**src/rtl/pcs_tx_pkg.sv**
```systemverilog
// Shared code-group constants, FSM encoding and datapath types for the 1000BASE-X PCS transmit path.
// The EXTEND state exists only when CARRIER_EXT_EN is defined.
package pcs_tx_pkg;

    localparam logic [7:0] K28_5 = 8'hBC;  // comma, first half of an idle pair
    localparam logic [7:0] K27_7 = 8'hFB;  // /S/
    localparam logic [7:0] K29_7 = 8'hFD;  // /T/
    localparam logic [7:0] K23_7 = 8'hF7;  // /R/
    localparam logic [7:0] K30_7 = 8'hFE;  // /V/
    localparam logic [7:0] D16_2 = 8'h50;
    localparam logic [7:0] D5_6  = 8'hC5;

    // TXD value that, together with TX_ER and no TX_EN, requests carrier extension
    localparam logic [7:0] EXT_CODE = 8'h0F;

    typedef enum logic [2:0] {
        ST_IDLE_K = 3'd0,
        ST_IDLE_D = 3'd1,
        ST_SOP    = 3'd2,
        ST_DATA   = 3'd3,
        ST_EOP_T  = 3'd4,
        ST_EOP_R1 = 3'd5,
        ST_EOP_R2 = 3'd6
`ifdef CARRIER_EXT_EN
        ,
        ST_EXTEND = 3'd7
`endif
    } tx_state_e;

    typedef struct packed {
        logic       en;
        logic       er;
        logic [7:0] txd;
    } gmii_t;

    typedef struct packed {
        logic [7:0] code;
        logic       is_k;
    } cg_t;

    function automatic cg_t mk_cg(input logic [7:0] c, input logic k);
        cg_t r;
        r.code = c;
        r.is_k = k;
        return r;
    endfunction

endpackage

```
**src/rtl/pcs_tx_align_buf.sv**
```systemverilog
// One-deep skew register for the captured GMII beat; bypass selects the direct or delayed beat
// so a packet whose start lands on an odd slot can be pushed back by one code-group.
module pcs_tx_align_buf
    import pcs_tx_pkg::*;
(
    input  logic  clk,
    input  logic  rst,
    input  gmii_t din,
    input  logic  skew_sel,
    output logic  dly_en,
    output gmii_t dout
);

    gmii_t dly_q;
    gmii_t dly_d;

    always_comb begin
        dly_d = din;
    end

    always_ff @(posedge clk) begin
        if (rst) begin
            dly_q <= '0;
        end else begin
            dly_q <= dly_d;
        end
    end

    assign dly_en = dly_q.en;
    assign dout   = skew_sel ? dly_q : din;

endmodule

```
**src/rtl/pcs_tx_oset_gen.sv**
```systemverilog
// 1000BASE-X PCS transmit ordered-set generator: GMII beats in, registered code-groups out.
// Optional carrier extension (EXTEND state) is compiled in with the CARRIER_EXT_EN macro.
module pcs_tx_oset_gen
    import pcs_tx_pkg::*;
#(
    parameter int         MIN_IDLE_PAIRS = 2,
    parameter logic [7:0] IDLE_D_CODE    = D16_2,
    parameter int         IDLE_CNT_W     = 4
) (
    input  logic       GTX_CLK,
    input  logic       RESET,
    input  logic       TX_EN,
    input  logic       TX_ER,
    input  logic [7:0] TXD,
    output logic [7:0] tx_code_group,
    output logic       tx_is_k,
    output logic       tx_even,
    output logic       tx_transmitting,
    output logic       tx_ipg_err
);

    if ((2 ** IDLE_CNT_W) - 1 < MIN_IDLE_PAIRS) begin : g_bad_cfg
        $error("IDLE_CNT_W too narrow to hold MIN_IDLE_PAIRS");
    end

    localparam logic [IDLE_CNT_W-1:0] MIN_CNT = IDLE_CNT_W'(MIN_IDLE_PAIRS);
    localparam logic [IDLE_CNT_W-1:0] CNT_MAX = '1;

    tx_state_e             state_q, state_d;
    gmii_t                 s1_q, s1_d;
    logic                  skew_q, skew_d;
    logic [IDLE_CNT_W-1:0] cnt_q, cnt_d;
    logic                  even_q, even_d;
    cg_t                   out_q, out_d;
    logic                  trans_q, trans_d;
    logic                  err_q, err_d;

    gmii_t cur;
    logic  dly_en;

    pcs_tx_align_buf u_align (
        .clk      (GTX_CLK),
        .rst      (RESET),
        .din      (s1_q),
        .skew_sel (skew_q),
        .dly_en   (dly_en),
        .dout     (cur)
    );

    // Next-state: state_q describes the code-group currently on the output,
    // state_d the one about to be registered into the next slot.
    always_comb begin
        s1_d    = '{en: TX_EN, er: TX_ER, txd: TXD};
        state_d = state_q;
        skew_d  = skew_q;
        even_d  = ~even_q;

        case (state_q)
            ST_IDLE_K: state_d = ST_IDLE_D;
            ST_IDLE_D: begin
                // A beat parked in the skew register means the start arrived on an odd slot.
                if (dly_en) begin
                    state_d = ST_SOP;
                    skew_d  = 1'b1;
                end else if (s1_q.en) begin
                    state_d = ST_SOP;
                    skew_d  = 1'b0;
                end else begin
                    state_d = ST_IDLE_K;
                end
            end
            ST_SOP:    state_d = cur.en ? ST_DATA : ST_EOP_T;
            ST_DATA: begin
                if (cur.en) begin
                    state_d = ST_DATA;
`ifdef CARRIER_EXT_EN
                end else if (cur.er && cur.txd == EXT_CODE) begin
                    state_d = ST_EXTEND;
`endif
                end else begin
                    state_d = ST_EOP_T;
                end
            end
            ST_EOP_T:  state_d = ST_EOP_R1;
            ST_EOP_R1: begin
                if (even_q) begin
                    state_d = ST_EOP_R2;
                end else if (s1_q.en) begin
                    state_d = ST_SOP;
                    skew_d  = 1'b0;
                end else begin
                    state_d = ST_IDLE_K;
                end
            end
            ST_EOP_R2: begin
                if (s1_q.en) begin
                    state_d = ST_SOP;
                    skew_d  = 1'b0;
                end else begin
                    state_d = ST_IDLE_K;
                end
            end
`ifdef CARRIER_EXT_EN
            ST_EXTEND: begin
                // Extension already stands in for /T/; leaving goes straight to /R/ alignment.
                state_d = (!cur.en && cur.er) ? ST_EXTEND : ST_EOP_R1;
            end
`endif
            default:   state_d = ST_IDLE_K;
        endcase
    end

    // Output decode and bookkeeping for the slot being entered.
    always_comb begin
        out_d   = mk_cg(K28_5, 1'b1);
        cnt_d   = cnt_q;
        trans_d = 1'b1;
        err_d   = 1'b0;

        case (state_d)
            ST_IDLE_K: begin
                out_d   = mk_cg(K28_5, 1'b1);
                trans_d = 1'b0;
            end
            ST_IDLE_D: begin
                out_d   = mk_cg(IDLE_D_CODE, 1'b0);
                trans_d = 1'b0;
                cnt_d   = (cnt_q == CNT_MAX) ? cnt_q : cnt_q + 1'b1;
            end
            ST_SOP: begin
                out_d = mk_cg(K27_7, 1'b1);
                cnt_d = '0;
                // Coming from /R/ means the new preamble collided with the old tail.
                err_d = (state_q != ST_IDLE_D) || (cnt_q < MIN_CNT);
            end
            ST_DATA:   out_d = cur.er ? mk_cg(K30_7, 1'b1) : mk_cg(cur.txd, 1'b0);
            ST_EOP_T:  out_d = mk_cg(K29_7, 1'b1);
            ST_EOP_R1: out_d = mk_cg(K23_7, 1'b1);
            ST_EOP_R2: out_d = mk_cg(K23_7, 1'b1);
`ifdef CARRIER_EXT_EN
            ST_EXTEND: out_d = (cur.er && cur.txd != EXT_CODE) ? mk_cg(K30_7, 1'b1)
                                                                : mk_cg(K23_7, 1'b1);
`endif
            default:   out_d = mk_cg(K28_5, 1'b1);
        endcase
    end

    always_ff @(posedge GTX_CLK) begin
        if (RESET) begin
            state_q <= ST_IDLE_K;
            s1_q    <= '0;
            skew_q  <= 1'b0;
            cnt_q   <= MIN_CNT;
            even_q  <= 1'b1;
            out_q   <= mk_cg(K28_5, 1'b1);
            trans_q <= 1'b0;
            err_q   <= 1'b0;
        end else begin
            state_q <= state_d;
            s1_q    <= s1_d;
            skew_q  <= skew_d;
            cnt_q   <= cnt_d;
            even_q  <= even_d;
            out_q   <= out_d;
            trans_q <= trans_d;
            err_q   <= err_d;
        end
    end

    assign tx_code_group   = out_q.code;
    assign tx_is_k         = out_q.is_k;
    assign tx_even         = even_q;
    assign tx_transmitting = trans_q;
    assign tx_ipg_err      = err_q;

endmodule

```
**config.mk**
```make
export PLATFORM = asap7
export DESIGN_NAME = pcs_tx_oset_gen
export DESIGN_NICKNAME = d
export VERILOG_FILES = /design/src/rtl/pcs_tx_pkg.sv /design/src/rtl/pcs_tx_align_buf.sv /design/src/rtl/pcs_tx_oset_gen.sv
export SDC_FILE = /design/constraint.sdc
export NUM_CORES = 1
export LEC_CHECK = 0
export BUFFER_PORTS_ARGS = -buffer_cell BUFx2_ASAP7_75t_R
export CAP_MARGIN = 20
export CORE_MARGIN = 1
export CORE_UTILIZATION = 57
export CORNER = BC
export DETAILED_ROUTE_END_ITERATION = 8
export GPL_ROUTABILITY_DRIVEN = 0
export PLACE_DENSITY = 0.9
export SETUP_SLACK_MARGIN = 30.0
export SKIP_CTS_REPAIR_TIMING = 1
export SYNTH_ARGS = -nofsm -noshare
export SYNTH_HDL_FRONTEND = slang
export SYNTH_SLANG_ARGS = --single-unit
```
**constraint.sdc**
```tcl
# times in ps, capacitances in fF
create_clock -name GTX_CLK -period 270 [get_ports GTX_CLK]
set_clock_uncertainty 20 [all_clocks]
set_input_delay 54 -clock GTX_CLK [delete_from_list [all_inputs] [get_ports GTX_CLK]]
set_output_delay 54 -clock GTX_CLK [all_outputs]
set_load 3 [all_outputs]
```
**asap7_excerpts/config.mk**
```make
# Excerpt of asap7/config.mk
# The design's config.mk overrides what is set with ?=.
export DONT_USE_CELLS          = *x1p*_ASAP7* *xp*_ASAP7*
export DONT_USE_CELLS          += SDF* ICG*
export PLACE_DENSITY ?= 0.60
export MIN_ROUTING_LAYER       ?= M2
export MIN_CLK_ROUTING_LAYER   ?= M4
export MAX_ROUTING_LAYER       ?= M7
```
**asap7_excerpts/tech.lef**
```lef
# Excerpt of asap7/lef/asap7_tech_1x_201209.lef
LAYER M2
  TYPE ROUTING ;
  DIRECTION HORIZONTAL ;
  WIDTH 0.018 ;
  PITCH 0.045 0.036 ;
END M2
LAYER M3
  TYPE ROUTING ;
  DIRECTION VERTICAL ;
  PITCH 0.036 ;
  WIDTH 0.018 ;
END M3
LAYER M4
  TYPE ROUTING ;
  DIRECTION HORIZONTAL ;
  PITCH 0.048 ;
  WIDTH 0.024 ;
END M4
LAYER M5
  TYPE ROUTING ;
  DIRECTION VERTICAL ;
  PITCH 0.048 ;
  WIDTH 0.024 ;
END M5
LAYER M6
  TYPE ROUTING ;
  DIRECTION HORIZONTAL ;
  PITCH 0.064 ;
  WIDTH 0.032 ;
END M6
LAYER M7
  TYPE ROUTING ;
  DIRECTION VERTICAL ;
  PITCH 0.064 ;
  WIDTH 0.032 ;
  TYPE ROUTING ;
  DIRECTION VERTICAL ;
END M7
# Excerpt of asap7/lef/asap7sc7p5t_28_R_1x_220121a.lef
SITE asap7sc7p5t
  CLASS CORE ;
  SIZE 0.054 BY 0.270 ;
END asap7sc7p5t
```
**asap7_excerpts/setRC.tcl**
```tcl
# Excerpt of asap7/setRC.tcl
# Resistance in kohm and capacitance in fF, per um of wire. Final timing uses extracted values instead.
set_layer_rc -layer M2 -resistance 4.62311E-02 -capacitance 1.84542E-01
set_layer_rc -layer M3 -resistance 3.63251E-02 -capacitance 1.53955E-01
set_layer_rc -layer M4 -resistance 2.03083E-02 -capacitance 1.89434E-01
set_layer_rc -layer M5 -resistance 1.93005E-02 -capacitance 1.71593E-01
set_layer_rc -layer M6 -resistance 1.18619E-02 -capacitance 1.76146E-01
set_layer_rc -layer M7 -resistance 1.25311E-02 -capacitance 1.47030E-01
set_wire_rc -signal -resistance 3.23151E-02 -capacitance 1.73323E-01
set_wire_rc -clock -resistance 5.13971E-02 -capacitance 1.44549E-01
```
**asap7_excerpts/cells.lib**
```liberty
/* Parts of the Liberty data used for synthesis and timing (excerpt, values as in the source). It
   holds, for a selection of cell families, the type with the most total area after synthesis. It
   also covers part of the worst setup path after layout. Delay tables are given for some arcs of
   that path, cut to the rows and columns near its slews and loads. Where several tables fit an
   arc's edges, the slowest sets its delay; tables that set no delay on this path are left out.
   Further tables are examples, with their first few index points only. All files have the units and
   conditions of the first. Other cells, attributes and tables are omitted. */
/* asap7/lib/NLDM/asap7sc7p5t_AO_RVT_FF_nldm_211120.lib.gz */
library (asap7sc7p5t_AO_RVT_FF_nldm_211120) {
  delay_model : table_lookup;
  capacitive_load_unit (1,ff);
  leakage_power_unit : "1pW";
  time_unit : "1ps";
  voltage_unit : "1V";
  nom_temperature : 0;
  nom_voltage : 0.77;
  operating_conditions (PVT_0P77V_0C) {
    process : 1;
    temperature : 0;
    voltage : 0.77;
  }
  lu_table_template (delay_template_7x7_x1) {
    variable_1 : input_net_transition;
    variable_2 : total_output_net_capacitance;
  }
  cell (AO21x2_ASAP7_75t_R) {
    area : 0.10206;
    pin (Y) {
      direction : output;
      function : "(A1 * A2) + (B)";
      timing () {
        related_pin : "B";
        timing_sense : positive_unate;
        timing_type : combinational;
        when : "(!A1 * A2)";
        cell_fall (delay_template_7x7_x1) {
          index_1 ("5, 10, 20");
          index_2 ("1.44, 2.88, 5.76");
          values ( \
            "18.1785, 20.662, 24.7912", \
            "19.3055, 21.7976, 25.9234", \
            "21.5549, 24.0298, 28.1465" \
          );
        }
      }
    }
    pin (A1) {
      direction : input;
      capacitance : 0.619635;
    }
    pin (A2) {
      direction : input;
      capacitance : 0.635558;
    }
    pin (B) {
      direction : input;
      capacitance : 0.635811;
    }
  }
}
/* asap7/lib/NLDM/asap7sc7p5t_INVBUF_RVT_FF_nldm_220122.lib.gz */
library (asap7sc7p5t_INVBUF_RVT_FF_nldm_211120) {
  lu_table_template (delay_template_7x7_x1) {
    variable_1 : input_net_transition;
    variable_2 : total_output_net_capacitance;
  }
  cell (INVx3_ASAP7_75t_R) {
    area : 0.0729;
    pin (Y) {
      direction : output;
      function : "!A";
      timing () {
        related_pin : "A";
        timing_sense : negative_unate;
        timing_type : combinational;
        cell_fall (delay_template_7x7_x1) {
          index_1 ("20, 40, 80");
          index_2 ("2.88, 5.76, 11.52");
          values ( \
            "8.23703, 11.5694, 16.7122", \
            "10.3766, 14.8628, 21.7159", \
            "12.9761, 18.9832, 28.1473" \
          );
        }
      }
    }
    pin (A) {
      direction : input;
      capacitance : 1.95945;
    }
  }
}
/* asap7/lib/NLDM/asap7sc7p5t_OA_RVT_FF_nldm_211120.lib.gz */
library (asap7sc7p5t_OA_RVT_FF_nldm_211120) {
  lu_table_template (delay_template_7x7_x1) {
    variable_1 : input_net_transition;
    variable_2 : total_output_net_capacitance;
  }
  cell (OA211x2_ASAP7_75t_R) {
    area : 0.11664;
    pin (Y) {
      direction : output;
      function : "(A1 * B * C) + (A2 * B * C)";
      timing () {
        related_pin : "C";
        timing_sense : positive_unate;
        timing_type : combinational;
        when : "(A1 * A2 * B)";
        cell_fall (delay_template_7x7_x1) {
          index_1 ("10, 20");
          index_2 ("2.88, 5.76");
          values ( \
            "31.5883, 36.2155", \
            "34.8739, 39.486" \
          );
        }
      }
    }
    pin (A1) {
      direction : input;
      capacitance : 0.541166;
    }
    pin (A2) {
      direction : input;
      capacitance : 0.570419;
    }
    pin (B) {
      direction : input;
      capacitance : 0.437017;
    }
    pin (C) {
      direction : input;
      capacitance : 0.447261;
    }
  }
}
/* asap7/lib/NLDM/asap7sc7p5t_SIMPLE_RVT_FF_nldm_211120.lib.gz */
library (asap7sc7p5t_SIMPLE_RVT_FF_nldm_250407) {
  lu_table_template (delay_template_7x7) {
    variable_1 : input_net_transition;
    variable_2 : total_output_net_capacitance;
  }
  cell (AND2x2_ASAP7_75t_R) {
    area : 0.08748;
    cell_leakage_power : 91.3895;
    leakage_power () {
      value : 91.3895;
    }
    pin (Y) {
      direction : output;
      function : "(A * B)";
    }
    pin (A) {
      direction : input;
      capacitance : 0.565527;
    }
    pin (B) {
      direction : input;
      capacitance : 0.577011;
    }
  }
  cell (NOR2x1_ASAP7_75t_R) {
    area : 0.08748;
    cell_leakage_power : 45.8729;
    leakage_power () {
      value : 45.8729;
    }
    pin (Y) {
      direction : output;
      function : "(!A * !B)";
    }
    pin (A) {
      direction : input;
      capacitance : 1.08944;
    }
    pin (B) {
      direction : input;
      capacitance : 1.10419;
    }
  }
  cell (OR4x2_ASAP7_75t_R) {
    area : 0.11664;
    pin (Y) {
      direction : output;
      function : "(A) + (B) + (C) + (D)";
      timing () {
        related_pin : "D";
        timing_sense : positive_unate;
        timing_type : combinational;
        cell_fall (delay_template_7x7) {
          index_1 ("5, 10, 20");
          index_2 ("1.44, 2.88");
          values ( \
            "31.6042, 34.883", \
            "32.4115, 35.6892", \
            "33.878, 37.1541" \
          );
        }
      }
    }
    pin (A) {
      direction : input;
      capacitance : 0.656953;
    }
    pin (B) {
      direction : input;
      capacitance : 0.61397;
    }
    pin (C) {
      direction : input;
      capacitance : 0.611683;
    }
    pin (D) {
      direction : input;
      capacitance : 0.629715;
    }
  }
}
/* asap7/lib/NLDM/asap7sc7p5t_SEQ_RVT_FF_nldm_220123.lib */
library (asap7sc7p5t_SEQ_RVT_FF_nldm_220123) {
  power_lut_template (passive_power_template_7x1) {
    variable_1 : input_transition_time;
  }
  cell (DFFHQNx1_ASAP7_75t_R) {
    area : 0.2916;
    leakage_power () {
      value : 150.698;
    }
    pin (QN) {
      direction : output;
      function : "IQN";
    }
    pin (CLK) {
      direction : input;
      capacitance : 0.52201;
      internal_power () {
        when : "(!D * !QN)";
        fall_power (passive_power_template_7x1) {
          index_1 ("5, 10");
          values ( \
            "0.729938, 0.724046" \
          );
        }
      }
    }
    pin (D) {
      direction : input;
      capacitance : 0.62135;
    }
    ff (IQN,IQNN) {
      clocked_on : "CLK";
      next_state : "!D";
    }
  }
}
```
Yosys cells after proc, flatten, opt, wreduce, memory -nomap -nowiden
Cells that the tools add are included.
{"block": "totals", "output_inout_bits": 12, "elab_cells": 60, "regBits": 40}
{"block": "classes", "order_cmp": 1, "n_eq_ne": 16, "reduce_logical": 11, "bitwise_logic": 2, "n_mux": 15, "addsub": 1}
{"op": "one-hot mux 9 bit (5 select lines)", "count": 1}
{"op": "== test 3 bit (second input constant)", "count": 6}
{"op": "one-hot mux 3 bit (6 select lines)", "count": 1}
{"op": "== test 3 x 2 -> 1 bit (second input constant)", "count": 4}
{"op": "2-to-1 mux 10 bit", "count": 1}
{"op": "2-to-1 mux 9 bit", "count": 1}
{"op": "one-hot mux 4 bit (2 select lines)", "count": 1}
{"op": "OR reduction 2 bit", "count": 4}
{"op": "== test 3 x 1 -> 1 bit (second input constant)", "count": 2}
{"op": "logical NOT 3 bit", "count": 2}
{"op": "2-to-1 mux 3 bit", "count": 2}
{"op": "adder 4 x 1 -> 4 bit (second input constant)", "count": 1}
{"op": "== test 4 bit (second input constant)", "count": 1}
{"op": "< comparator 4 x 2 -> 1 bit (second input constant)", "count": 1}
{"op": "2-to-1 mux 1 bit", "count": 4}
{"op": "2-to-1 mux 2 bit", "count": 2}
{"op": "2-to-1 mux 4 bit", "count": 1}
{"op": "!= test 2 bit (second input constant)", "count": 2}
{"op": "AND reduction 2 bit", "count": 2}
{"op": "!= test 3 x 1 -> 1 bit (second input constant)", "count": 1}
{"op": "one-hot mux 1 bit (3 select lines)", "count": 1}
{"op": "nonzero test 3 bit", "count": 1}
{"op": "NOT 1 bit", "count": 2}
{"op": "nonzero test 2 bit", "count": 1}
{"op": "logical OR 1 bit", "count": 1}

Logic depth before layout (Yosys ltp)
{"block": "depth", "ltp_word": 6, "mapped_depth": 6}

Modules after synthesis
A second synthesis with hierarchy kept.
{"block": "unflattened", "hier_cells": 190, "area_unflattened_um2": 24.932}
{"module": "pcs_tx_oset_gen", "seq_area_each_um2": 8.748, "area_per_inst_um2": 18.662, "n_inst": 1, "cells_each": 146}
{"module": "pcs_tx_align_buf", "seq_area_each_um2": 2.916, "area_per_inst_um2": 6.269, "n_inst": 1, "cells_each": 44}

Worst setup path after synthesis
No wires, ideal clock.
{"block": "synth_path", "path_kind": "flip-flop to flip-flop", "startpoint": "register state_q[2]", "endpoint": "register cnt_q[2]", "arrival_ps": 165.4, "setup_ps": 15.2, "path_buffers": 1, "path_stages_with_launch": 7, "period_less_slack_ps": 200.6, "setup_slack_ps": 69.4, "cell_sequence": "DFFHQNx1 > BUFx6f > AND3x1 > NAND2x2 > OR3x1 > XOR2x2 > OA211x2"}
{"block": "synth_between", "elab_chain_len": 6, "elab_cells_between_ends": 15}
{"item": "from (decl)", "line_no": "pcs_tx_oset_gen.sv:29", "source": "tx_state_e state_q, state_d;"}
{"item": "from (signal assigned)", "line_no": "pcs_tx_oset_gen.sv:159", "source": "state_q <= state_d;"}
{"item": "== test 3 x 2 -> 1 bit", "line_no": "pcs_tx_oset_gen.sv:58", "source": "case (state_q)"}
{"item": "OR reduction 2 bit (no line)"}
{"item": "one-hot mux 3 bit (6 select lines) (*)", "line_no": "pcs_tx_oset_gen.sv:58"}
{"item": "== test 3 x 1 -> 1 bit or == test 3 x 2 -> 1 bit (tied branches)", "line_no": "pcs_tx_oset_gen.sv:120", "source": "case (state_d)"}
{"item": "!= test 2 bit (no line) or nonzero test 2 bit (tied branches)"}
{"item": "AND reduction 2 bit (no line)"}
{"item": "to (signal assigned)", "line_no": "pcs_tx_oset_gen.sv:162", "source": "cnt_q <= cnt_d;"}
{"item": "to (decl)", "line_no": "pcs_tx_oset_gen.sv:32", "source": "logic [IDLE_CNT_W-1:0] cnt_q, cnt_d;"}
Every way passes the cells marked *; elsewhere a longest branch is shown, timed or not.
A chain may end at the register's enable or synchronous reset.

Final worst setup path
{"block": "layout_path", "startpoint": "register state_q[2]", "endpoint": "register out_q, in the netlist tx_code_group[5]"}
{"block": "layout_between", "elab_chain_len": 6, "elab_cells_between_ends": 17}
{"item": "== test 3 x 2 -> 1 bit", "line_no": "pcs_tx_oset_gen.sv:58"}
{"item": "OR reduction 2 bit (no line)"}
{"item": "one-hot mux 3 bit (6 select lines) (*)", "line_no": "pcs_tx_oset_gen.sv:58"}
{"item": "== test 3 bit", "line_no": "pcs_tx_oset_gen.sv:120"}
{"item": "OR reduction 2 bit (no line)"}
{"item": "one-hot mux 9 bit (5 select lines) (*)", "line_no": "pcs_tx_oset_gen.sv:120"}
{"item": "to (signal assigned)", "line_no": "pcs_tx_oset_gen.sv:155", "source": "out_q <= mk_cg(K28_5, 1'b1);"}
{"item": "to (signal assigned)", "line_no": "pcs_tx_oset_gen.sv:164", "source": "out_q <= out_d;"}
{"item": "to (decl)", "line_no": "pcs_tx_oset_gen.sv:34", "source": "cg_t out_q, out_d;"}
Marks and branches as above.

The excerpt's cells in the synthesized netlist
{"cell_type": "DFFHQNx1", "count": 40, "area_um2": 11.664}
{"cell_type": "AND2x2", "count": 22, "area_um2": 1.925}
{"cell_type": "NOR2x1", "count": 17, "area_um2": 1.487}
{"cell_type": "OA211x2", "count": 4, "area_um2": 0.467}
{"cell_type": "AO21x2", "count": 4, "area_um2": 0.408}
{"cell_type": "OR4x2", "count": 1, "area_um2": 0.117}
{"cell_type": "INVx3", "count": 1, "area_um2": 0.073}
{"cell_type": "types not in the excerpt (26)", "count": 97, "area_um2": 9.083}
{"cell_type": "total", "count": 186, "area_um2": 25.223}

Worst setup path after layout, arc by arc
Loads are pin plus wire capacitance. Wire resistance can move a delay away from a plain table lookup.
{"block": "layout_path_start", "path_kind": "flip-flop to flip-flop", "launch_clk_at_ps": 40.6}
{"cell_type": "DFFHQNx1", "pins": "CLK -> QN", "edges": "rise -> rise", "input_wire_delay_ps": 0.0, "in_slew_ps": 28.7, "fanout": 11, "output_load_fF": 11.38, "cell_delay_ps": 72.1, "t_out_ps": 112.8}
{"cell_type": "INVx3", "pins": "A -> Y", "edges": "rise -> fall", "input_wire_delay_ps": 1.7, "in_slew_ps": 76.7, "fanout": 5, "output_load_fF": 3.07, "cell_delay_ps": 13.0, "t_out_ps": 127.5}
{"cell_type": "OA211x2", "pins": "C -> Y", "edges": "fall -> fall", "input_wire_delay_ps": 0.2, "in_slew_ps": 18.6, "fanout": 4, "output_load_fF": 3.93, "cell_delay_ps": 35.9, "t_out_ps": 163.7}
{"cell_type": "AO21x2", "pins": "B -> Y", "edges": "fall -> fall", "input_wire_delay_ps": 0.3, "in_slew_ps": 18.9, "fanout": 5, "output_load_fF": 4.02, "cell_delay_ps": 25.3, "t_out_ps": 189.3}
{"cell_type": "OR4x2", "pins": "D -> Y", "edges": "fall -> fall", "input_wire_delay_ps": 0.2, "in_slew_ps": 14.9, "fanout": 3, "output_load_fF": 2.21, "cell_delay_ps": 34.8, "t_out_ps": 224.4}
{"cell_type": "AO21x2", "pins": "B -> Y", "edges": "fall -> fall", "input_wire_delay_ps": 0.2, "in_slew_ps": 14.6, "fanout": 1, "output_load_fF": 0.78, "cell_delay_ps": 19.2, "t_out_ps": 243.7}
{"block": "layout_capture", "arrival_ps": 243.8, "t_required_ps": 290.1, "setup_slack_ps": 46.3}

==> results.md <==
* Flops & latches, synth at 40
* Worst-path fanout max at 11
* Overflow after GRT at 0
* Drt first-iter violations at 28
* Worst skew pair latency at 41 ps
* Clock sinks at 40
* Clock Power Share at 33.0%
* Area contributors post-synth: DFFHQNx1, AND2x2, NOR2x1
* Hold path depth at 2
* Period Utilization, post-route at 82.8%
* Pwr Density at 18500 nW/um^2
* Async SR Flop Fraction at 0%
* Worst-path clk slew at 29 ps
* LEAKAGE at 18.2 nW
* Crit path time final at 224 ps
* Synthesized cell area at 25.2 um^2
* Setup crit end kind: flop
* Die ar. at 74.9 um^2
* Most frequent cell after synthesis: DFFHQNx1
* Hold_sp: TXD[3]
* Clock Path Buffers at 2
* Ys flop type: DFFHQNx1
* RSZ-0062 raised after global routing: no
* Seq pwr share at 48.0%
* R2R depth at 5
* Final Setup Violations at 0
* Yosys warns at 1
* Vias in the first global route at 1444
* Finished Core Util at 68.8%
* Post-Syn Instances at 186
* Routed WL at 362 um
* Hold Vio Cnt, Final at 0
* Slew @ Worst Pin at 96.8 ps
* Number of remaining DRC errors at 0
* CTS Buf Count at 5
* Vias post-DR at 1566
* WP data required at 290 ps
* Max-cap viol count at 0
* M3 routed WL at 176 um
* WL/cell at 1.36 um
* Dominant cell type by area after synthesis: DFFHQNx1
* Worst vdd ir at 3.85 mV
* Die W at 8.65 um
* Largest net degree at the start of global routing at 21
* DR pass1 iterations at 3
* Sw frac at 26.1%
* Final setup TNS at 0 ps
* Global-route wire length before repair at 608 um
* Avg Inst Size Synth at 0.136 um^2
* Rel. slew slack at 69.7%
* Synth unique cells at 33
* Ports at 24
* Area share of the largest cell type after synthesis at 46.2%
* M4 WL post-DR at 35 um
* Worst Path Arrival at 244 ps
* CORE AREA at 42.7 um^2
* Die Y at 8.65 um
* Vias/cell at 5.89
* Worst hold path class: input port to flop
* Post-synth top cells: DFFHQNx1, AND2x2, INVx1
* CTS root buf: BUFx2
* Antenna Cells at 0
* Max H-tree Level at 2
* Initial core utilization at 59.1%
* Area growth syn-to-layout at 16.5%
* Site Rows at 24
* Share of cells above drive strength 1 at 42.2%
* Final-report max-slew violation count at 0
* DRT M2 WL at 137 um
* Worst reg2reg startpoint: state_q[2]$_SDFF_PP0_
* Final nets at 229
* Pint at 0.401 mW
* Crit path from: state_q[2]$_SDFF_PP0_
* Switching power total at 0.142 mW
* Total GRT Usage at 6.30%
* Register area share after synthesis at 46.2%
* Status: completed
* Worst Setup Start Kind: flop
* Gate power share at 18.9%
* CTS tree: built
* Fmax at 4470 MHz
* Routed Antenna Nets at 0
* Mapped Nets at 198
* Crit path kind: flop to flop
* Final HPWL DP at 270 um
* Port Buf Inserts at 23
==> power groups by stage <==
stage                     combinational [mW]  clock, mW  sequential (mW)
after global placement                0.0991          0            0.269
after CTS                              0.101      0.180            0.261
after detailed placement               0.101          0            0.269
final                                  0.103      0.179            0.261
after floorplan                       0.0873          0            0.266
after global routing                   0.107      0.187            0.262
==> registers in the layout (all words and copies together) (netlist names) <==
name	cells
tx_even	1
state_q	3
skew_q	1
cnt_q	4
s1_q	10
tx_code_group	8
u_align.dly_en	1
tx_ipg_err	1
tx_transmitting	1
u_align.dly_q	9
tx_is_k	1
==> metal layers <==
layer  share of wire (%)  vias up  track usage, %
M7                     0        -               0
M4                   9.7       14            2.94
M6                     0        0               0
M1                     -      672               -
M2                    38      794            12.8
M3                    49       86            12.3
M5                   3.6        0            2.79
==> metrics by stage <==
step | instances | total power, mW | instance area, um^2 | setup slack, ps | hold WS [ps]
6_report | 266 | 0.543 | 29.4 | 46.3 | 1.79
3_5_place_dp | 251 | 0.370 | 27.8 | 49.8 | 15.7
5_1_grt | 266 | 0.555 | 29.4 | 44.5 | 0.0614
4_1_cts | 259 | 0.542 | 28.9 | 48.8 | 1.33
3_3_place_gp | 251 | 0.368 | 27.8 | 53.9 | 15.3
2_1_floorplan | 186 | 0.353 | 25.2 | 69.4 | 14.8
==> cells by family (layout without fill, tap and decap cells) <==
kind of cell / after synthesis / after routing / share of synthesized area, %
flops: 40 / 40 / 46.2
simple gates: 75 / 75 / 27.9
xor+xnor: 3 / 3 / 1.91
compound gates: 37 / 37 / 16.8
buf+inv: 31 / 63 / 7.17
==> path summary, 6_finish.rpt <==
kind | endpoint | slack [ps]
max | tx_code_group[5]$_SDFF_PP1_ | 46
min reg2reg | u_align.dly_q[4]$_SDFF_PP0_ | 14
min | s1_q[3]$_SDFF_PP0_ | 2
max reg2reg | tx_code_group[5]$_SDFF_PP1_ | 46
==> critical path: stages (launching register included) <==
cell      delay [ps]
DFFHQNx1          72
INVx3             13
OA211x2           36
AO21x2            25
OR4x2             35
AO21x2            19
==> area by class of cell <==
| type | count | area [um^2] |
|---|---|---|
| clock inverter | 1 | 0.0729 |
| tap | 48 | 1.40 |
| inverter | 22 | 1.01 |
| multi-input combinational | 115 | 11.8 |
| fill | 212 | 13.3 |
| sequential | 40 | 11.7 |
| clock buffer | 7 | 1.04 |
| timing repair buffer | 33 | 2.45 |
==> cell usage in the layout, fill, tap and decap left out, types with 2 or more instances in the layout <==
cell type and instances:
AO21x1 8, AND2x2 22, NAND2x1 11, AND3x1 4, NOR2x1 17, DFFHQNx1 40
OAI21x1 4, INVx1 20, OA21x2 7, OA211x2 4, INVx3 2, XOR2x2 3
AOI211x1 3, BUFx2 35, AO21x2 4, AND5x1 2, AND2x4 2, NOR3x1 2
OR3x1 6, OR2x2 4, AO221x1 4, BUFx3 3
(Power assumes the default switching activity.)
